[config.mk]
export PLATFORM = asap7
export DESIGN_NAME = det_sched_flat
export DESIGN_NICKNAME = d
export VERILOG_FILES = /design/src/rtl/det_sched_if.sv /design/src/rtl/det_sched.sv /design/src/flat_wrapper.sv
export SDC_FILE = /design/constraint.sdc
export NUM_CORES = 1
export LEC_CHECK = 0
export BUFFER_PORTS_ARGS = -buffer_cell BUFx3_ASAP7_75t_R
export CAP_MARGIN = 20
export CORE_MARGIN = 1
export CORE_UTILIZATION = 48
export CORNER = TC
export DETAILED_ROUTE_END_ITERATION = 7
export GPL_TIMING_DRIVEN = 1
export PLACE_DENSITY = 0.79
export SLEW_MARGIN = 10
export SYNTH_ARGS = -nofsm -noshare
export SYNTH_HDL_FRONTEND = slang
export SYNTH_SLANG_ARGS = --single-unit
[constraint.sdc]
# times in ps, capacitances in fF
create_clock -name clk -period 285 [get_ports clk]
set_clock_uncertainty 5 [all_clocks]
set_input_delay 57 -clock clk [delete_from_list [all_inputs] [get_ports clk]]
set_output_delay 57 -clock clk [all_outputs]
set_load 5 [all_outputs]
[src/rtl/det_sched_if.sv]
// Requester, response and detector-side signals of det_sched bundled as one interface.
// rsp_drop exists only when DET_SCHED_TIMEOUT_EN is defined.
interface det_sched_if #(
    parameter int NUM_REQ = 4,
    parameter int DATA_W  = 16,
    parameter int CNT_W   = $clog2(DATA_W + 1)
);
    localparam int ID_W = $clog2(NUM_REQ);

    logic [NUM_REQ-1:0]        req_valid;
    logic [NUM_REQ*DATA_W-1:0] req_data;
    logic [NUM_REQ-1:0]        req_ready;
    logic                      rsp_valid;
    logic                      rsp_ready;
    logic [ID_W-1:0]           rsp_id;
    logic [CNT_W-1:0]          rsp_count;
    logic                      busy;
    logic                      det_rstn;
    logic                      det_in;
    logic                      det_out;
`ifdef DET_SCHED_TIMEOUT_EN
    logic                      rsp_drop;

    modport slave (
        input  req_valid, req_data, rsp_ready, det_out,
        output req_ready, rsp_valid, rsp_id, rsp_count, busy, det_rstn, det_in, rsp_drop
    );
    modport master (
        output req_valid, req_data, rsp_ready, det_out,
        input  req_ready, rsp_valid, rsp_id, rsp_count, busy, det_rstn, det_in, rsp_drop
    );
`else
    modport slave (
        input  req_valid, req_data, rsp_ready, det_out,
        output req_ready, rsp_valid, rsp_id, rsp_count, busy, det_rstn, det_in
    );
    modport master (
        output req_valid, req_data, rsp_ready, det_out,
        input  req_ready, rsp_valid, rsp_id, rsp_count, busy, det_rstn, det_in
    );
`endif
endinterface

[src/rtl/det_sched.sv]
// Round-robin scheduler time-sharing one external 1011 serial detector between NUM_REQ requesters.
// Optional response timeout with sticky rsp_drop: define DET_SCHED_TIMEOUT_EN.
module det_sched #(
    parameter int NUM_REQ = 4,
    parameter int DATA_W  = 16,
    parameter int CNT_W   = $clog2(DATA_W + 1),
    parameter int TIMEOUT = 64
) (
    input  logic       clk,
    input  logic       rstn,
    det_sched_if.slave bus
);
    localparam int ID_W = $clog2(NUM_REQ);
    localparam int K_W  = (DATA_W > 1) ? $clog2(DATA_W) : 1;
    localparam logic [ID_W:0] NREQ_C = (ID_W + 1)'(NUM_REQ);

    if (NUM_REQ < 2 || NUM_REQ > 8 || TIMEOUT < 1) begin : g_bad_params
        $error("det_sched: NUM_REQ must be 2..8 and TIMEOUT >= 1");
    end

    typedef enum logic [2:0] {IDLE, CLR, SHIFT, DRAIN, RESP} state_t;

    state_t            state_q, state_d;
    logic [ID_W-1:0]   ptr_q, ptr_d;
    logic [ID_W-1:0]   id_q, id_d;
    logic [DATA_W-1:0] word_q, word_d;
    logic [CNT_W-1:0]  cnt_q, cnt_d;
    logic [K_W-1:0]    k_q, k_d;

    logic [DATA_W-1:0] data_arr [NUM_REQ];
    logic [ID_W-1:0]   gnt_idx;
    logic              gnt_any;
    logic [ID_W:0]     cand;

    generate
        for (genvar gi = 0; gi < NUM_REQ; gi++) begin : g_slice
            assign data_arr[gi] = bus.req_data[gi*DATA_W +: DATA_W];
        end
    endgenerate

    // First valid requester searching upward from ptr_q+1, wrapping at NUM_REQ.
    always_comb begin
        gnt_idx = '0;
        gnt_any = 1'b0;
        cand    = '0;
        for (int off = 1; off <= NUM_REQ; off++) begin
            cand = (ID_W + 1)'(ptr_q) + (ID_W + 1)'(off);
            if (cand >= NREQ_C) cand = cand - NREQ_C;
            if (!gnt_any && bus.req_valid[cand[ID_W-1:0]]) begin
                gnt_any = 1'b1;
                gnt_idx = cand[ID_W-1:0];
            end
        end
    end

`ifdef DET_SCHED_TIMEOUT_EN
    localparam int W_W = $clog2(TIMEOUT + 1);
    logic [W_W-1:0] wait_q, wait_d;
    logic           drop_q, drop_d;
`endif

    always_comb begin
        state_d = state_q;
        ptr_d   = ptr_q;
        id_d    = id_q;
        word_d  = word_q;
        cnt_d   = cnt_q;
        k_d     = k_q;
`ifdef DET_SCHED_TIMEOUT_EN
        wait_d  = '0;
        drop_d  = drop_q;
`endif
        unique case (state_q)
            IDLE: begin
                if (gnt_any) begin
                    state_d = CLR;
                    ptr_d   = gnt_idx;
                    id_d    = gnt_idx;
                    word_d  = data_arr[gnt_idx];
                    cnt_d   = '0;
                    k_d     = '0;
                end
            end
            CLR: state_d = SHIFT;
            SHIFT: begin
                // det_out in shift cycle 0 still reflects the cleared detector, so it is ignored.
                if (bus.det_out && k_q != '0) cnt_d = cnt_q + 1'b1;
                word_d = {word_q[DATA_W-2:0], 1'b0};
                k_d    = k_q + 1'b1;
                if (k_q == K_W'(DATA_W - 1)) state_d = DRAIN;
            end
            DRAIN: begin
                if (bus.det_out) cnt_d = cnt_q + 1'b1;
                state_d = RESP;
            end
            RESP: begin
                if (bus.rsp_ready) begin
                    state_d = IDLE;
                end
`ifdef DET_SCHED_TIMEOUT_EN
                else if (wait_q == W_W'(TIMEOUT - 1)) begin
                    state_d = IDLE;
                    drop_d  = 1'b1;
                end else begin
                    wait_d = wait_q + 1'b1;
                end
`endif
            end
            default: state_d = IDLE;
        endcase
    end

    always_ff @(posedge clk or negedge rstn) begin
        if (!rstn) begin
            state_q <= IDLE;
            ptr_q   <= ID_W'(NUM_REQ - 1);
            id_q    <= '0;
            word_q  <= '0;
            cnt_q   <= '0;
            k_q     <= '0;
`ifdef DET_SCHED_TIMEOUT_EN
            wait_q  <= '0;
            drop_q  <= 1'b0;
`endif
        end else begin
            state_q <= state_d;
            ptr_q   <= ptr_d;
            id_q    <= id_d;
            word_q  <= word_d;
            cnt_q   <= cnt_d;
            k_q     <= k_d;
`ifdef DET_SCHED_TIMEOUT_EN
            wait_q  <= wait_d;
            drop_q  <= drop_d;
`endif
        end
    end

    // rstn gates the combinational outputs so they show reset values while reset is held.
    assign bus.req_ready = (rstn && state_q == IDLE && gnt_any) ? (NUM_REQ'(1) << gnt_idx) : '0;
    assign bus.det_rstn  = rstn && (state_q != CLR);
    assign bus.det_in    = (state_q == SHIFT) && word_q[DATA_W-1];
    assign bus.rsp_valid = (state_q == RESP);
    assign bus.busy      = (state_q != IDLE);
    assign bus.rsp_id    = id_q;
    assign bus.rsp_count = cnt_q;
`ifdef DET_SCHED_TIMEOUT_EN
    assign bus.rsp_drop  = drop_q;
`endif
endmodule

[src/flat_wrapper.sv]
// flat-port wrapper written by rule: the top's interface ports become plain ports
module det_sched_flat 
#(
    parameter int NUM_REQ = 4,
    parameter int DATA_W  = 16,
    parameter int CNT_W   = $clog2(DATA_W + 1),
    parameter int TIMEOUT = 64
)
  (clk, rstn, bus_req_valid, bus_req_data, bus_rsp_ready, bus_det_out, bus_req_ready, bus_rsp_valid, bus_rsp_id, bus_rsp_count, bus_busy, bus_det_rstn, bus_det_in);
  det_sched_if #(.NUM_REQ(NUM_REQ), .DATA_W(DATA_W), .CNT_W(CNT_W)) bus_i ();
  input  logic clk;
  input  logic rstn;
  input wire logic [$bits(bus_i.req_valid)-1:0] bus_req_valid;
  input wire logic [$bits(bus_i.req_data)-1:0] bus_req_data;
  input wire logic [$bits(bus_i.rsp_ready)-1:0] bus_rsp_ready;
  input wire logic [$bits(bus_i.det_out)-1:0] bus_det_out;
  output wire logic [$bits(bus_i.req_ready)-1:0] bus_req_ready;
  output wire logic [$bits(bus_i.rsp_valid)-1:0] bus_rsp_valid;
  output wire logic [$bits(bus_i.rsp_id)-1:0] bus_rsp_id;
  output wire logic [$bits(bus_i.rsp_count)-1:0] bus_rsp_count;
  output wire logic [$bits(bus_i.busy)-1:0] bus_busy;
  output wire logic [$bits(bus_i.det_rstn)-1:0] bus_det_rstn;
  output wire logic [$bits(bus_i.det_in)-1:0] bus_det_in;
  assign bus_i.req_valid = bus_req_valid;
  assign bus_i.req_data = bus_req_data;
  assign bus_i.rsp_ready = bus_rsp_ready;
  assign bus_i.det_out = bus_det_out;
  assign bus_req_ready = bus_i.req_ready;
  assign bus_rsp_valid = bus_i.rsp_valid;
  assign bus_rsp_id = bus_i.rsp_id;
  assign bus_rsp_count = bus_i.rsp_count;
  assign bus_busy = bus_i.busy;
  assign bus_det_rstn = bus_i.det_rstn;
  assign bus_det_in = bus_i.det_in;
  det_sched #(.NUM_REQ(NUM_REQ), .DATA_W(DATA_W), .CNT_W(CNT_W), .TIMEOUT(TIMEOUT)) u_core (.clk(clk), .rstn(rstn), .bus(bus_i));
endmodule
[asap7_excerpts/config.mk]
# Some lines of asap7/config.mk
# The design's config.mk overrides what is set with ?=.
export DONT_USE_CELLS          = *x1p*_ASAP7* *xp*_ASAP7*
export DONT_USE_CELLS          += SDF* ICG*
export IO_PLACER_H             ?= M4
export IO_PLACER_V             ?= M5
export MIN_ROUTING_LAYER       ?= M2
export MIN_CLK_ROUTING_LAYER   ?= M4
export MAX_ROUTING_LAYER       ?= M7
[asap7_excerpts/tech.lef]
# Some lines of asap7/lef/asap7_tech_1x_201209.lef
LAYER M1
  TYPE ROUTING ;
  DIRECTION VERTICAL ;
  PITCH 0.036 ;
  WIDTH 0.018 ;
END M1
LAYER M2
  TYPE ROUTING ;
  DIRECTION HORIZONTAL ;
  WIDTH 0.018 ;
  PITCH 0.045 0.036 ;
END M2
LAYER M3
  TYPE ROUTING ;
  DIRECTION VERTICAL ;
  PITCH 0.036 ;
  WIDTH 0.018 ;
END M3
LAYER M4
  TYPE ROUTING ;
  DIRECTION HORIZONTAL ;
  PITCH 0.048 ;
  WIDTH 0.024 ;
END M4
LAYER M5
  TYPE ROUTING ;
  DIRECTION VERTICAL ;
  PITCH 0.048 ;
  WIDTH 0.024 ;
END M5
LAYER M6
  TYPE ROUTING ;
  DIRECTION HORIZONTAL ;
  PITCH 0.064 ;
  WIDTH 0.032 ;
END M6
LAYER M7
  TYPE ROUTING ;
  DIRECTION VERTICAL ;
  PITCH 0.064 ;
  WIDTH 0.032 ;
  TYPE ROUTING ;
  DIRECTION VERTICAL ;
END M7
# Some lines of asap7/lef/asap7sc7p5t_28_R_1x_220121a.lef
SITE asap7sc7p5t
  CLASS CORE ;
  SIZE 0.054 BY 0.270 ;
END asap7sc7p5t
[asap7_excerpts/setRC.tcl]
# Some lines of asap7/setRC.tcl
# kohm/um and fF/um, for estimates until the routed wires are extracted.
set_layer_rc -layer M2 -resistance 4.62311E-02 -capacitance 1.84542E-01
set_layer_rc -layer M3 -resistance 3.63251E-02 -capacitance 1.53955E-01
set_layer_rc -layer M4 -resistance 2.03083E-02 -capacitance 1.89434E-01
set_layer_rc -layer M5 -resistance 1.93005E-02 -capacitance 1.71593E-01
set_layer_rc -layer M6 -resistance 1.18619E-02 -capacitance 1.76146E-01
set_layer_rc -layer M7 -resistance 1.25311E-02 -capacitance 1.47030E-01
set_wire_rc -signal -resistance 3.23151E-02 -capacitance 1.73323E-01
set_wire_rc -clock -resistance 5.13971E-02 -capacitance 1.44549E-01
[asap7_excerpts/cells.lib]
/* Excerpt of the cell library that the flow read, with its values unchanged. It holds, for a
   selection of cell families, the type with the most total area after synthesis of run 1. Some
   cells of the worst setup path after synthesis of run 1 are included. Delay tables are given for
   some arcs of that path, cut to the rows and columns near its slews and loads. Units and nominal
   conditions, the same in each file, are given once. Other cells, attributes and tables are
   omitted. */
/* asap7/lib/NLDM/asap7sc7p5t_AO_RVT_TT_nldm_211120.lib.gz */
library (asap7sc7p5t_AO_RVT_TT_nldm_211120) {
  delay_model : table_lookup;
  capacitive_load_unit (1,ff);
  leakage_power_unit : "1pW";
  time_unit : "1ps";
  voltage_unit : "1V";
  nom_temperature : 25;
  nom_voltage : 0.7;
  operating_conditions (PVT_0P7V_25C) {
    process : 1;
    temperature : 25;
    voltage : 0.7;
  }
  cell (AO221x1_ASAP7_75t_R) {
    area : 0.1458;
    leakage_power () {
      value : 116.07;
    }
    pin (Y) {
      direction : output;
      function : "(A1 * A2) + (B1 * B2) + (C)";
    }
    pin (A1) {
      direction : input;
      capacitance : 0.47191;
    }
    pin (A2) {
      direction : input;
      capacitance : 0.437606;
    }
    pin (B1) {
      direction : input;
      capacitance : 0.517836;
    }
    pin (B2) {
      direction : input;
      capacitance : 0.484954;
    }
    pin (C) {
      direction : input;
      capacitance : 0.481658;
    }
  }
}
/* asap7/lib/NLDM/asap7sc7p5t_INVBUF_RVT_TT_nldm_220122.lib.gz */
library (asap7sc7p5t_INVBUF_RVT_TT_nldm_211120) {
  lu_table_template (delay_template_7x7_x1) {
    variable_1 : input_net_transition;
    variable_2 : total_output_net_capacitance;
  }
  cell (BUFx2_ASAP7_75t_R) {
    area : 0.0729;
    pin (Y) {
      direction : output;
      function : "A";
      timing () {
        related_pin : "A";
        timing_sense : positive_unate;
        timing_type : combinational;
        cell_rise (delay_template_7x7_x1) {
          index_1 ("20, 40");
          index_2 ("2.88, 5.76");
          values ( \
            "25.515, 31.5351", \
            "31.04, 37.1229" \
          );
        }
        cell_fall (delay_template_7x7_x1) {
          index_1 ("5, 10, 20");
          index_2 ("2.88, 5.76");
          values ( \
            "21.5177, 26.7805", \
            "23.2247, 28.4881", \
            "26.8191, 32.0155" \
          );
        }
      }
    }
    pin (A) {
      direction : input;
      capacitance : 0.534279;
    }
  }
}
/* asap7/lib/NLDM/asap7sc7p5t_OA_RVT_TT_nldm_211120.lib.gz */
library (asap7sc7p5t_OA_RVT_TT_nldm_211120) {
  cell (OA222x2_ASAP7_75t_R) {
    area : 0.17496;
    leakage_power () {
      value : 208.511;
    }
    pin (Y) {
      direction : output;
      function : "(A1 * B1 * C1) + (A1 * B1 * C2) + (A1 * B2 * C1) + (A1 * B2 * C2) + (A2 * B1 * C1) + (A2 * B1 * C2) + (A2 * B2 * C1) + (A2 * B2 * C2)";
    }
    pin (A1) {
      direction : input;
      capacitance : 0.589071;
    }
    pin (A2) {
      direction : input;
      capacitance : 0.54543;
    }
    pin (B1) {
      direction : input;
      capacitance : 0.544597;
    }
    pin (B2) {
      direction : input;
      capacitance : 0.498912;
    }
    pin (C1) {
      direction : input;
      capacitance : 0.548482;
    }
    pin (C2) {
      direction : input;
      capacitance : 0.515187;
    }
  }
}
/* asap7/lib/NLDM/asap7sc7p5t_SEQ_RVT_TT_nldm_220123.lib */
library (asap7sc7p5t_SEQ_RVT_TT_nldm_220123) {
  lu_table_template (delay_template_7x7) {
    variable_1 : input_net_transition;
    variable_2 : total_output_net_capacitance;
  }
  cell (DFFASRHQNx1_ASAP7_75t_R) {
    area : 0.37908;
    leakage_power () {
      value : 288.555;
    }
    pin (QN) {
      direction : output;
      function : "IQN";
      timing () {
        related_pin : "CLK";
        timing_sense : non_unate;
        timing_type : rising_edge;
        cell_fall (delay_template_7x7) {
          index_1 ("5, 10");
          index_2 ("0.72, 1.44, 2.88");
          values ( \
            "52.3163, 58.133, 67.2161", \
            "54.0278, 59.8579, 68.9454" \
          );
        }
      }
    }
    pin (CLK) {
      direction : input;
      capacitance : 0.462899;
    }
    pin (D) {
      direction : input;
      capacitance : 0.561679;
    }
    pin (RESETN) {
      direction : input;
      capacitance : 0.73979;
    }
    pin (SETN) {
      direction : input;
      capacitance : 1.07945;
    }
    ff (IQN,IQNN) {
      clear : "!SETN";
      clocked_on : "CLK";
      next_state : "!D";
      preset : "!RESETN";
    }
  }
}
/* asap7/lib/NLDM/asap7sc7p5t_SIMPLE_RVT_TT_nldm_211120.lib.gz */
library (asap7sc7p5t_SIMPLE_RVT_TT_nldm_211120) {
  lu_table_template (delay_template_7x7_x1) {
    variable_1 : input_net_transition;
    variable_2 : total_output_net_capacitance;
  }
  cell (AND3x1_ASAP7_75t_R) {
    area : 0.08748;
    leakage_power () {
      value : 100.76;
    }
    pin (Y) {
      direction : output;
      function : "(A * B * C)";
      timing () {
        related_pin : "C";
        timing_sense : positive_unate;
        timing_type : combinational;
        cell_rise (delay_template_7x7_x1) {
          index_1 ("20, 40");
          index_2 ("2.88, 5.76, 11.52");
          values ( \
            "36.2138, 48.0218, 70.8849", \
            "39.3041, 51.1692, 74.0579" \
          );
        }
      }
    }
    pin (A) {
      direction : input;
      capacitance : 0.589755;
    }
    pin (B) {
      direction : input;
      capacitance : 0.553015;
    }
    pin (C) {
      direction : input;
      capacitance : 0.55229;
    }
  }
  cell (AND4x1_ASAP7_75t_R) {
    area : 0.10206;
    pin (Y) {
      direction : output;
      function : "(A * B * C * D)";
      timing () {
        related_pin : "B";
        timing_sense : positive_unate;
        timing_type : combinational;
        cell_fall (delay_template_7x7_x1) {
          index_1 ("5, 10, 20");
          index_2 ("0.72, 1.44");
          values ( \
            "14.7378, 17.4106", \
            "16.6096, 19.2973", \
            "20.0364, 22.7254" \
          );
        }
      }
    }
    pin (A) {
      direction : input;
      capacitance : 0.59462;
    }
    pin (B) {
      direction : input;
      capacitance : 0.552521;
    }
    pin (C) {
      direction : input;
      capacitance : 0.549304;
    }
    pin (D) {
      direction : input;
      capacitance : 0.567779;
    }
  }
  cell (NOR2x1_ASAP7_75t_R) {
    area : 0.08748;
    pin (Y) {
      direction : output;
      function : "(!A * !B)";
      timing () {
        related_pin : "A";
        timing_sense : negative_unate;
        timing_type : combinational;
        cell_rise (delay_template_7x7_x1) {
          index_1 ("20, 40");
          index_2 ("1.44, 2.88");
          values ( \
            "16.6966, 22.4117", \
            "20.6124, 27.3509" \
          );
        }
      }
    }
    pin (A) {
      direction : input;
      capacitance : 1.00136;
    }
    pin (B) {
      direction : input;
      capacitance : 1.01718;
    }
  }
  cell (OR3x1_ASAP7_75t_R) {
    area : 0.08748;
    pin (Y) {
      direction : output;
      function : "(A) + (B) + (C)";
      timing () {
        related_pin : "C";
        timing_sense : positive_unate;
        timing_type : combinational;
        cell_fall (delay_template_7x7_x1) {
          index_1 ("5, 10");
          index_2 ("0.72, 1.44");
          values ( \
            "27.9606, 31.5357", \
            "29.074, 32.6708" \
          );
        }
      }
    }
    pin (A) {
      direction : input;
      capacitance : 0.591509;
    }
    pin (B) {
      direction : input;
      capacitance : 0.553062;
    }
    pin (C) {
      direction : input;
      capacitance : 0.553348;
    }
  }
}
**Use of the excerpt's cells after synthesis of run 1**

Instances and area:

| cell type | number | area (um^2) |
|---|---|---|
| DFFASRHQNx1 | 32 | 12.131 |
| AND3x1 | 39 | 3.412 |
| OA222x2 | 15 | 2.624 |
| AO221x1 | 14 | 2.041 |
| OR3x1 | 10 | 0.875 |
| BUFx2 | 9 | 0.656 |
| NOR2x1 | 5 | 0.437 |
| AND4x1 | 4 | 0.408 |
| types not in the excerpt (20) | 142 | 12.160 |
| total | 270 | 34.744 |

**Slew, load and delay along the worst setup path after synthesis of run 1**

No wires, ideal clock.

- Path kind: register -> output
- Launch clock arrival: 0.0 ps

Arcs:

| cell type | pins | edge in and out | slew at the input (ps) | fanout | load (fF) | arc delay (ps) |
|---|---|---|---|---|---|---|
| DFFASRHQNx1 | CLK to QN | rise to fall | 0.0 | 1 | 0.63 | 49.9 |
| BUFx3 | A to Y | fall to fall | 20.4 | 10 | 6.99 | 29.5 |
| AND2x2 | A to Y | fall to fall | 20.3 | 1 | 0.55 | 23.6 |
| OR3x1 | C to Y | fall to fall | 7.2 | 1 | 0.54 | 27.6 |
| AND4x1 | B to Y | fall to fall | 10.8 | 1 | 0.53 | 16.2 |
| BUFx2 | A to Y | fall to fall | 7.4 | 7 | 4.78 | 25.8 |
| NOR2x1 | A to Y | fall to rise | 20.5 | 4 | 1.84 | 18.4 |
| BUFx2 | A to Y | rise to rise | 22.9 | 10 | 4.47 | 29.6 |
| AND3x1 | C to Y | rise to rise | 23.6 | 1 | 5.00 | 45.5 |

- Arrival time: 266.0 ps
- Data required time: 223.0 ps
- Path slack: -43.0 ps

==> metrics.md, run 1 <==
| Metric | Value |
|---|---|
| M2 WL | `308 um` |
| Antenna cell count | `0` |
| Via count of the first global-routing pass | `3,224` |
| Commonest non-fill, non-tap cell in the layout | `BUFx3` |
| GP Congestion | `~0.55` |
| Avg Synthesized Cell Area | `0.1287 um2` |
| Max-cap violation count | `0` |
| Cell Count, Final, Fillers Out | `504` |
| Drt pass-1 iters | `4` |
| Slack of the critical path | `-82.00 ps` |
| Io pins | `87` |
| Clock share of power | `0.070` |
| Power Dens Cells | `around 25,000 nW/um2` |
| Cells after synthesis | `270` |
| Hold Slack | `14.40 ps` |
| Detailed router's first-iteration violation count | `98` |
| Slew headroom | `0.7589` |
| Cell Int Power | `0.7730 mW` |
| Number of CTS-inserted buffers | `5` |
| Vias post-DR | `about 3,400` |
| FF+latch count, synth | `32` |
| Synth unique cells | `28` |
| Placed cell count | `~480` |
| Synth Warn # | `1` |
| F_max | `about 2.7 GHz` |
| Critical Path AT | `305 ps` |
| Worst-Margin Slew | `77.16 ps` |
| Overall Power | `1.278 mW` |
| Utilization after layout | `0.7304` |
| Switching part of the total | `0.3950` |
| Final hold violation count | `0` |
| # DRC | `0` |
| DR WL M3 | `471 um` |
| Layout area overhead | `49.18%` |
| Maximum VDD drop | `about 0.006 V` |
| Crit. End Element | `output port` |
| Final number of setup-violating endpoints | `25` |
| DP Wirelength | `~730 um` |
| Share of cells above drive strength 1 | `0.4842` |
| Status | `complete, but fails checks` |
| Reg area | `between 10 and 15 um2` |
| Worst-path fanout max | `6` |
| Vias per cell | `~6.7` |
| CTS tree | `done` |
| Port buffer count | `86` |
| Die extent in y | `10.51 um` |
| Logic pwr share | `0.737` |
| Final period util | `1.288` |
| Die X-Extent | `10.51 um` |
| Crit path launch type | `register` |
| Antenna-violating nets left | `0` |
| Root Buffer | `BUFx2` |
| Clk pin slew, worst setup/hold paths | `33 ps` |
| Multi-input logic area | `about 20 um2` |
| Fillcell total | `~400` |
| Final Max Slew Viols | `0` |
| CTS H-Tree Depth | `2` |
| Core region area | `70.96 um2` |
| Max Root-Sink Buffers | `2` |
| Pin count of the biggest net entering global routing | `23` |
| Overflow after GRT | `0` |
| Detailed Route WL | `951 um` |
| Worst path required time | `approximately 220 ps` |
| Nets | `513` |
| Die area | `110.4 um2` |
| Mapped Area | `around 35 um2` |
| Worst skew pair latency | `51 ps` |
| Highest-count cells in the layout ignoring fill and taps | `BUFx3, AND3x1, INVx1, DFFASRHQNx1, TIEHIx1` |
| Leak | `42.18 nW` |
| Critical path class | `reg -> out` |
| Row count | `31` |
| Hold Path Class | `in -> async` |
| First-pass GRT wire length | `1458 um` |
| NetSw | `0.5046 mW` |
| Clk sinks | `32` |
| Min Clock Period, post-route | `367.0 ps` |
| Starting density of the core | `0.4896` |
| WL per Instance | `1.887 um` |
| M4 Wirelength | `110 um` |
| Unrepaired setup endpoints after global routing | `true` |
| Power share of the sequential group | `0.193` |
| Failing checks | `setup timing` |
| Tot GR Track Use | `0.1022` |
| Post-synthesis sequential area ratio | `0.3491` |
sequential cells by signal, summed over array words and instances, names as in the netlist:
| register | count |
|---|---|
| u_core.bus.rsp_count | 5 |
| u_core.word_q | 16 |
| u_core.ptr_q | 2 |
| u_core.k_q | 4 |
| u_core.state_q | 3 |
| u_core.bus.rsp_id | 2 |
critical path, cell delays in order (launching register included):
cell and delay, ps:
DFFASRHQNx1 78, BUFx6f 29, AND2x4 18, AO21x1 24, AO221x1 36, NOR2x1 17
AND3x4 30, BUFx6f 19
through the flow:
step	TNS (ps)	cell area (um2)	setup WS (ps)
finish	-1059	51.83	-82.00
global route	-1286	51.83	-90.27
CTS	-977.5	50.67	-80.08
detailed placement	-434.3	48.57	-30.68
global placement	-348.4	48.57	-26.42
floorplan	-410.4	36.51	-29.16
logic make-up (layout without fill, tap and decap cells):
family | after synthesis | count (layout) | share of synthesized area
xor gates and xnor gates | 2 | 2 | 0.009232
buffers and inverters | 53 | 194 | 0.08896
AOI/OAI and AO/OA | 82 | 82 | 0.2975
DFF | 32 | 32 | 0.3491
and+or+nand+nor | 100 | 100 | 0.2539
other | 1 | 32 | 0.001259
what timing repair did:
item                                    4_1_cts  5_1_grt
resized for setup                            16       11
hold endpoints to repair                      4        0
cloned                                        1        1
endpoints found under the setup margin       24       28
setup buffers                                11        9
hold buffers                                  1        0
pin swaps                                     6        9
worst paths after layout:
check / start / to / slack [ps] / depth (start not counted)
setup / recovery: u_core.ptr_q[1] / bus_req_ready[0] / -82 / 7
hold / removal: rstn / u_core.word_q[13] / 14 / 2
min in group clk: bus_rsp_ready / u_core.state_q[2] / 19 / 3
hold reg to reg: u_core.bus.rsp_id[0] / u_core.bus.rsp_id[0] / 51 / 1
max in group asynchronous: rstn / u_core.bus.rsp_count[0] / 183 / 3
setup reg to reg: u_core.ptr_q[1] / u_core.word_q[1] / -56 / 10
final cells by class:
cell class | instances | share of cell area
inverter | 36 | 0.03122
sequential | 32 | 0.2340
clock inverter | 1 | 0.001406
multi-input combinational | 184 | 0.3848
timing repair buffer | 150 | 0.2729
tap | 62 | 0.03488
tie | 32 | 0.02700
clock buffer | 7 | 0.01378
power groups by stage:
| stage | Clock (mW) | Combinational [mW] | Sequential, mW |
|---|---|---|---|
| final | 0.0892 | 0.941 | 0.247 |
| after global routing | 0.0932 | 0.972 | 0.250 |
| after CTS | 0.0893 | 0.901 | 0.247 |
| after detailed placement | 0 | 0.850 | 0.253 |
| after global placement | 0 | 0.841 | 0.251 |
| after floorplan | 0 | 0.623 | 0.257 |
synthesized netlist by cell type:
| library cell | instances | area [um2] |
|---|---|---|
| TIEHIx1 | 1 | 0.04374 |
| AO22x2 | 1 | 0.1458 |
| AOI221x1 | 1 | 0.2041 |
| OAI22x1 | 1 | 0.1458 |
| AO21x1 | 22 | 1.925 |
| AOI21x1 | 10 | 1.166 |
| OR4x1 | 1 | 0.1021 |
| AO22x1 | 5 | 0.6561 |
| AND2x2 | 10 | 0.8748 |
| BUFx4f | 1 | 0.1166 |
| DFFASRHQNx1 | 32 | 12.13 |
| OAI21x1 | 7 | 0.8165 |
| XOR2x2 | 1 | 0.1604 |
| NAND2x1 | 15 | 1.312 |
| INVx2 | 1 | 0.05832 |
| AO221x1 | 14 | 2.041 |
| AND3x1 | 39 | 3.412 |
| XNOR2x2 | 1 | 0.1604 |
| INVx1 | 35 | 1.531 |
| BUFx6f | 2 | 0.2916 |
| NOR2x1 | 5 | 0.4374 |
| BUFx2 | 9 | 0.6561 |
| AND4x1 | 4 | 0.4082 |
| OR3x1 | 10 | 0.8748 |
| OR2x2 | 16 | 1.400 |
| BUFx3 | 5 | 0.4374 |
| OA222x2 | 15 | 2.624 |
| OA21x2 | 6 | 0.6124 |
routing by layer:
layer  part of all wire  GRT usage  up-vias
M2                 0.32     0.2202     1775
M6                    0          0        0
M4                 0.12    0.02902       63
M5                0.064    0.03977        0
M3                 0.50     0.2096      274
M7                    0          0        -
M1                    -          -     1288
(Power assumes the default switching activity.)
==> run 2, diff against run 1 <==
PLACE_DENSITY = 0.77   (was 0.79)
==> run 2 against run 1 <==
The flow still finishes with violations (setup timing). First-iteration DRC count decreased by 6.1%. Flip-flop and latch count unchanged. Fmax increased by 3.7%. Non-clock buffer count decreased by 1. Sequential power about the same. Register-to-register slack improved by 19 ps. Sequential share of layout area decreased by 0.34 points. Setup slack improved by 13 ps. Clock power increased by 1%. Cell count decreased by 0.20%. Largest cell class unchanged.
==> metrics.md, run 2 (same netlist as run 1, synthesis figures left out) <==
| Metric | Value |
|---|---|
| Tot GR Track Use | `0.1094 (+0.007170)` |
| Flop-to-flop setup slack | `-37 ps (+19 ps)` |
| Status | `complete, but fails checks` |
| Biggest register | `u_core.word_q` |
| Leak | `43.32 nW (+2.7%)` |
| WL per Instance | `1.946 um (+3.1%)` |
| Final hold violation count | `0 (unchanged)` |
| FF-to-FF path depth | `8 (-2)` |
| Overflow after GRT | `0 (unchanged)` |
| Vias post-DR | `3,403 (+0.088%)` |
| Cell Count, Final, Fillers Out | `503 (-0.20%)` |
| CTS tree | `done` |
| Max-cap violation count | `0 (unchanged)` |
| Power share of the sequential group | `0.188 (-0.005)` |
| Root Buffer | `BUFx2` |
| Crit path launch type | `register` |
| Power Dens Cells | `25,200 nW/um2 (+2.2%)` |
| Failing checks | `setup timing` |
| Placed cell areas | `48.36 um2 (-0.42%)` |
| First-pass GRT wire length | `1545 um (+6.0%)` |
| Worst skew pair latency | `52 ps (about the same)` |
| Worst-path fanout max | `4 (-2)` |
| TNS Setup | `-791.0 ps (+268.4 ps)` |
| Logic pwr share | `0.744 (+0.007)` |
| Final Max Slew Viols | `0 (unchanged)` |
| Clk pin slew, worst setup/hold paths | `32 ps (about the same)` |
| Highest-count cells in the layout ignoring fill and taps | `BUFx3, AND3x1, INVx1, DFFASRHQNx1, TIEHIx1` |
| Layout area overhead | `51.36%` |
| Worst-Margin Slew | `76.66 ps (-0.5000 ps)` |
| Max Root-Sink Buffers | `2 (unchanged)` |
| Worst path required time | `223 ps (about the same)` |
| Detailed router's first-iteration violation count | `92 (-6.1%)` |
| Share of cells above drive strength 1 | `0.4921 (+0.007901)` |
| NetSw | `0.5218 mW (+3.4%)` |
| Slew headroom | `0.7604 (+0.001563)` |
| Commonest non-fill, non-tap cell in the layout | `BUFx3` |
| Cell Int Power | `0.8036 mW (+4.0%)` |
| F_max | `2.826 GHz (+3.7%)` |
| Critical Path AT | `292 ps (-13 ps)` |
| Pin count of the biggest net entering global routing | `22 (-4.3%)` |
| Core region area | `70.96 um2 (unchanged)` |
| Clk sinks | `32 (unchanged)` |
| Row count | `31 (unchanged)` |
| Final number of setup-violating endpoints | `25 (unchanged)` |
| Fillcell total | `367 (-8.5%)` |
| Switching part of the total | `0.3937 (-0.001276)` |
| Unrepaired setup endpoints after global routing | `true` |
| Drt pass-1 iters | `4 (unchanged)` |
| Maximum VDD drop | `0.006279 V (+4.3%)` |
| Placed cell count | `476 (-0.21%)` |
| Number of CTS-inserted buffers | `5 (unchanged)` |
| Nets | `512 (-0.19%)` |
| Vias per cell | `6.765 (+0.29%)` |
| Die extent in y | `10.51 um (unchanged)` |
| # DRC | `0 (unchanged)` |
| DP Wirelength | `759.9 um (+3.8%)` |
| Detailed Route WL | `979 um (+2.9%)` |
| Antenna-violating nets left | `0 (unchanged)` |
| Min Clock Period, post-route | `353.9 ps (-13.08 ps)` |
| Port buffer count | `86 (unchanged)` |
| Starting density of the core | `0.4896 (unchanged)` |
| Slack of the critical path | `-68.92 ps (+13.08 ps)` |
| Finished Cell Area | `52.59 um2 (+1.5%)` |
| Final period util | `1.242 (-0.04591)` |
| Max FFs per register | `16 (unchanged)` |
| Hold Path Class | `in -> async` |
| CTS H-Tree Depth | `2 (unchanged)` |
| Antenna cell count | `0 (unchanged)` |
| Clock share of power | `0.068 (-0.002)` |
| Via count of the first global-routing pass | `3,346 (+3.8%)` |
| Crit. End Element | `output port` |
| Io pins | `87 (unchanged)` |
| Critical path class | `reg -> out` |
| DP Worst Slack | `-28.32 ps (+2.361 ps)` |
| GP Congestion | `0.5372 (-2.2%)` |
| Die X-Extent | `10.51 um (unchanged)` |
| Die area | `110.4 um2 (unchanged)` |
## run 2: cell type report
class / count / area (um2) / share of cell area
Tie cell: 32 / 1.400 / 0.02661
Clock buffer: 7 / 0.7144 / 0.01358
Tap cell: 62 / 1.808 / 0.03438
Sequential cell: 32 / 12.13 / 0.2307
Inverter: 36 / 1.648 / 0.03133
Multi-Input combinational cell: 184 / 20.14 / 0.3829
Timing Repair Buffer: 149 / 14.68 / 0.2792
Clock inverter: 1 / 0.07290 / 0.001386
## run 2: path summary, 6_finish.rpt
| check | startpoint | end |
|---|---|---|
| hold / removal | rstn | u_core.k_q[2] |
| hold reg to reg | u_core.bus.rsp_id[0] | u_core.bus.rsp_id[0] |
| setup reg to reg | u_core.ptr_q[0] | u_core.word_q[13] |
| setup / recovery | u_core.ptr_q[1] | bus_req_ready[0] |
| max in group asynchronous | rstn | u_core.ptr_q[0] |
| min in group clk | bus_rsp_ready | u_core.state_q[2] |
## run 2: repair_timing
item | CTS | global route
endpoints found under the setup margin | 26 | 29
cloned | 3 | 0
setup buffers | 13 | 7
pin swaps | 17 | 12
gates resized for setup | 42 | 9
hold endpoints to repair | 10 | 0
hold buffers | 1 | 0
## run 2: power by group through the flow
stage	logic, mW	registers (mW)	clock network (mW)
2_1_floorplan	0.623	0.257	0
4_1_cts	0.961	0.249	0.0899
3_3_place_gp	0.839	0.252	0
5_1_grt	1.02	0.252	0.0939
6_report	0.986	0.249	0.0904
3_5_place_dp	0.847	0.254	0
## run 2: per-stage QoR
step / power, mW / utilization / hold WS [ps]
after detailed placement: 1.101 / 0.6815 / 52.95
after CTS: 1.300 / 0.7354 / 10.99
final: 1.325 / 0.7411 / 10.23
after global placement: 1.091 / 0.6815 / 52.50
after floorplan: 0.8796 / - / 25.33
after global routing: 1.365 / 0.7411 / 10.52
## run 2: critical path: stages (launching register included)
cell         delay (ps)
DFFASRHQNx1          80
AND2x4               29
AO21x1               25
AO221x1              42
NOR2x2               17
AND3x4               28
BUFx6f               19
## run 2: routing by layer
metal	routed length, um	track usage
M7	0	0
M4	114	0.02866
M5	59	0.04359
M6	0	0
M2	312	0.2348
M3	492	0.2256
==> run 3, diff against run 2 <==
==> constraint.sdc (replaced) <==
# times in ps, capacitances in fF
create_clock -name clk -period 285 [get_ports clk]
set_clock_uncertainty 5 [all_clocks]
set_input_delay 0 -clock clk [delete_from_list [all_inputs] [get_ports clk]]
set_output_delay 0 -clock clk [all_outputs]
set_load 5 [all_outputs]
==> run 3 against run 2 <==
The run still ends with setup timing unresolved. Cell count is 11% higher. Die area stayed put. Register-to-register slack worse by 7 ps. Clock power is 5.6% lower. Critical path depth is 2 higher. Largest cell class unchanged. Highest routed layer unchanged.
==> metrics.md, run 3 (same netlist as run 1, synthesis figures left out) <==
| Metric | Value |
|---|---|
| Status | `complete, but fails checks` |
| Failing checks | `setup timing` |
| Slew headroom | `0.5635 (-0.1969)` |
| DR WL M3 | `547 um (+11%)` |
| Die extent in y | `10.51 um (unchanged)` |
| Final hold violation count | `0 (unchanged)` |
| Critical Path AT | `359 ps (+67 ps)` |
| Crit path launch type | `register` |
| Detailed Route WL | `1126 um (+15%)` |
| Antenna-violating nets left | `0 (unchanged)` |
| Port buffer count | `86 (unchanged)` |
| Core region area | `70.96 um2 (unchanged)` |
| M2 WL | `330 um (+5.8%)` |
| Starting density of the core | `0.4896 (unchanged)` |
| Max Root-Sink Buffers | `2 (unchanged)` |
| Commonest non-fill, non-tap cell in the layout | `BUFx3` |
| Kind of cell adding the most delay to the critical path | `compound AO/OA/AOI/OAI gates` |
| Highest-count cells in the layout ignoring fill and taps | `BUFx3, BUFx2, AND3x1, INVx1` |
| Vias post-DR | `3,822 (+12%)` |
| Share of cells above drive strength 1 | `0.5412 (+0.04918)` |
| Worst Path Buf+Inv | `3 (+2)` |
| Nets | `568 (+11%)` |
| Number of CTS-inserted buffers | `5 (unchanged)` |
| Root Buffer | `BUFx2` |
| # DRC | `0 (unchanged)` |
| Tot GR Track Use | `0.1215 (+0.01210)` |
| DP Wirelength | `712.4 um (-6.3%)` |
| Crit. End Element | `register` |
| Max-cap violation count | `0 (unchanged)` |
| Layout area overhead | `59.21%` |
| WL per Instance | `2.014 um (+3.5%)` |
| CTS tree | `done` |
| Finished Cell Area | `55.32 um2 (+5.2%)` |
| Worst path required time | `316 ps (+93 ps)` |
| Overflow after GRT | `0 (unchanged)` |
| Io pins | `87 (unchanged)` |
| Min Clock Period, post-route | `328.7 ps (-25.25 ps)` |
| Crit-path max cell delay | `83 ps (+3 ps)` |
| Biggest register | `u_core.word_q` |
| Maximum VDD drop | `0.006070 V (-3.3%)` |
| First-pass GRT wire length | `1696 um (+9.8%)` |
| Final period util | `1.153 (-0.08861)` |
| Max FFs per register | `16 (unchanged)` |
| Die X-Extent | `10.51 um (unchanged)` |
| Hold Path Class | `in -> reg` |
| M4 Wirelength | `161 um (+41%)` |
| Detailed router's first-iteration violation count | `115 (+25%)` |
| CTS H-Tree Depth | `2 (unchanged)` |
| Vias per cell | `6.837 (+1.1%)` |
| CP Cell Sequence | `BUFx3 > AO22x2 > AO221x1 > NOR2x1 > BUFx6f > BUFx3 > AO221x1 > OA222x2` |
| Row count | `31 (unchanged)` |
| Final number of setup-violating endpoints | `21 (-16%)` |
| Pin count of the biggest net entering global routing | `21 (-4.5%)` |
| Worst-path fanout max | `5 (+1)` |
| Critical path class | `reg -> reg` |
| Worst path slowest cell | `DFFASRHQNx1` |
| Via count of the first global-routing pass | `3,578 (+6.9%)` |
| Die area | `110.4 um2 (unchanged)` |
| Worst-Margin Slew | `139.7 ps (+63.01 ps)` |
| Leak | `44.63 nW (+3.0%)` |
| Power Dens Cells | `22,640 nW/um2 (-10%)` |
| Fillcell total | `323 (-12%)` |
| Final Max Slew Viols | `0 (unchanged)` |
| Unrepaired setup endpoints after global routing | `true` |
| Slack of the critical path | `-43.66 ps (+25.25 ps)` |
| Overall Power | `1.253 mW (-5.5%)` |
| F_max | `3.043 GHz (+7.7%)` |
| TNS Setup | `-547.4 ps (+243.6 ps)` |
| Drt pass-1 iters | `4 (unchanged)` |
| Worst skew pair latency | `53 ps (about the same)` |
| Clk sinks | `32 (unchanged)` |
| Placed cell areas | `47.05 um2 (-2.7%)` |
| Antenna cell count | `0 (unchanged)` |
| GP Congestion | `0.5611 (+4.4%)` |
| Clk pin slew, worst setup/hold paths | `34 ps (+2 ps)` |
run 3: changes by cell type in the layout (fill, tap and decap cells not counted), sizes merged:
cell / delta
BUF: +56
run 3: report_power, final:
part           leakage (nW)  internal (mW)  switching (mW)
registers              5.33          0.216          0.0322
logic                  38.5          0.488           0.431
clock network         0.793         0.0373          0.0480
run 3: final timing paths:
| kind | from | endpoint | slack (ps) | cells after the start |
|---|---|---|---|---|
| setup / recovery | u_core.ptr_q[1] | u_core.word_q[12] | -44 | 8 |
| hold / removal | bus_req_data[30] | u_core.word_q[14] | 2 | 4 |
| setup reg to reg | u_core.ptr_q[1] | u_core.word_q[12] | -44 | 8 |
| hold reg to reg | u_core.bus.rsp_id[0] | u_core.bus.rsp_id[0] | 51 | 1 |
| max in group asynchronous | rstn | u_core.ptr_q[0] | 218 | 5 |
| min in group asynchronous | rstn | u_core.bus.rsp_id[0] | 14 | 5 |
run 3: layout make-up:
cell class	count	area, um2	area share
clock buffer	7	0.6415	0.01160
sequential	32	12.13	0.2193
multi-input combinational	184	19.80	0.3579
tap	62	1.808	0.03268
clock inverter	1	0.07290	0.001318
tie	32	1.400	0.02530
timing repair buffer	205	17.85	0.3226
inverter	36	1.618	0.02926
run 3: through the flow:
| stage | cells | util | setup WS, ps | hold WS [ps] |
|---|---|---|---|---|
| after floorplan | 301 | - | -29.16 | -31.67 |
| after global placement | 463 | 0.6630 | -19.60 | 1.796 |
| after detailed placement | 463 | 0.6630 | -22.36 | 2.058 |
| after CTS | 546 | 0.7639 | -38.52 | 0.07761 |
| after global routing | 559 | 0.7795 | -52.61 | 0.3337 |
| final | 559 | 0.7795 | -43.66 | 2.112 |
run 3: what timing repair did:
item / in CTS / in global routing
endpoints found under the setup margin: 21 / 23
gates cloned: 1 / 0
setup buffers: 9 / 7
endpoints found under the hold margin: 50 / 7
gates resized for setup: 20 / 4
hold buffers: 67 / 7
pin swaps: 6 / 16
run 3: routing by layer:
| layer | GRT usage | share of wire | vias to the layer above |
|---|---|---|---|
| M7 | 0 | 0 | - |
| M2 | 0.2580 | 0.29 | 1947 |
| M4 | 0.03233 | 0.14 | 84 |
| M3 | 0.2448 | 0.49 | 393 |
| M5 | 0.05889 | 0.077 | 0 |
| M6 | 0 | 0 | 0 |
| M1 | - | - | 1398 |
run 3: worst min-delay path: stages:
cell     delay (ps)
BUFx2            15
BUFx3            16
AO221x1          22
OA222x2          27
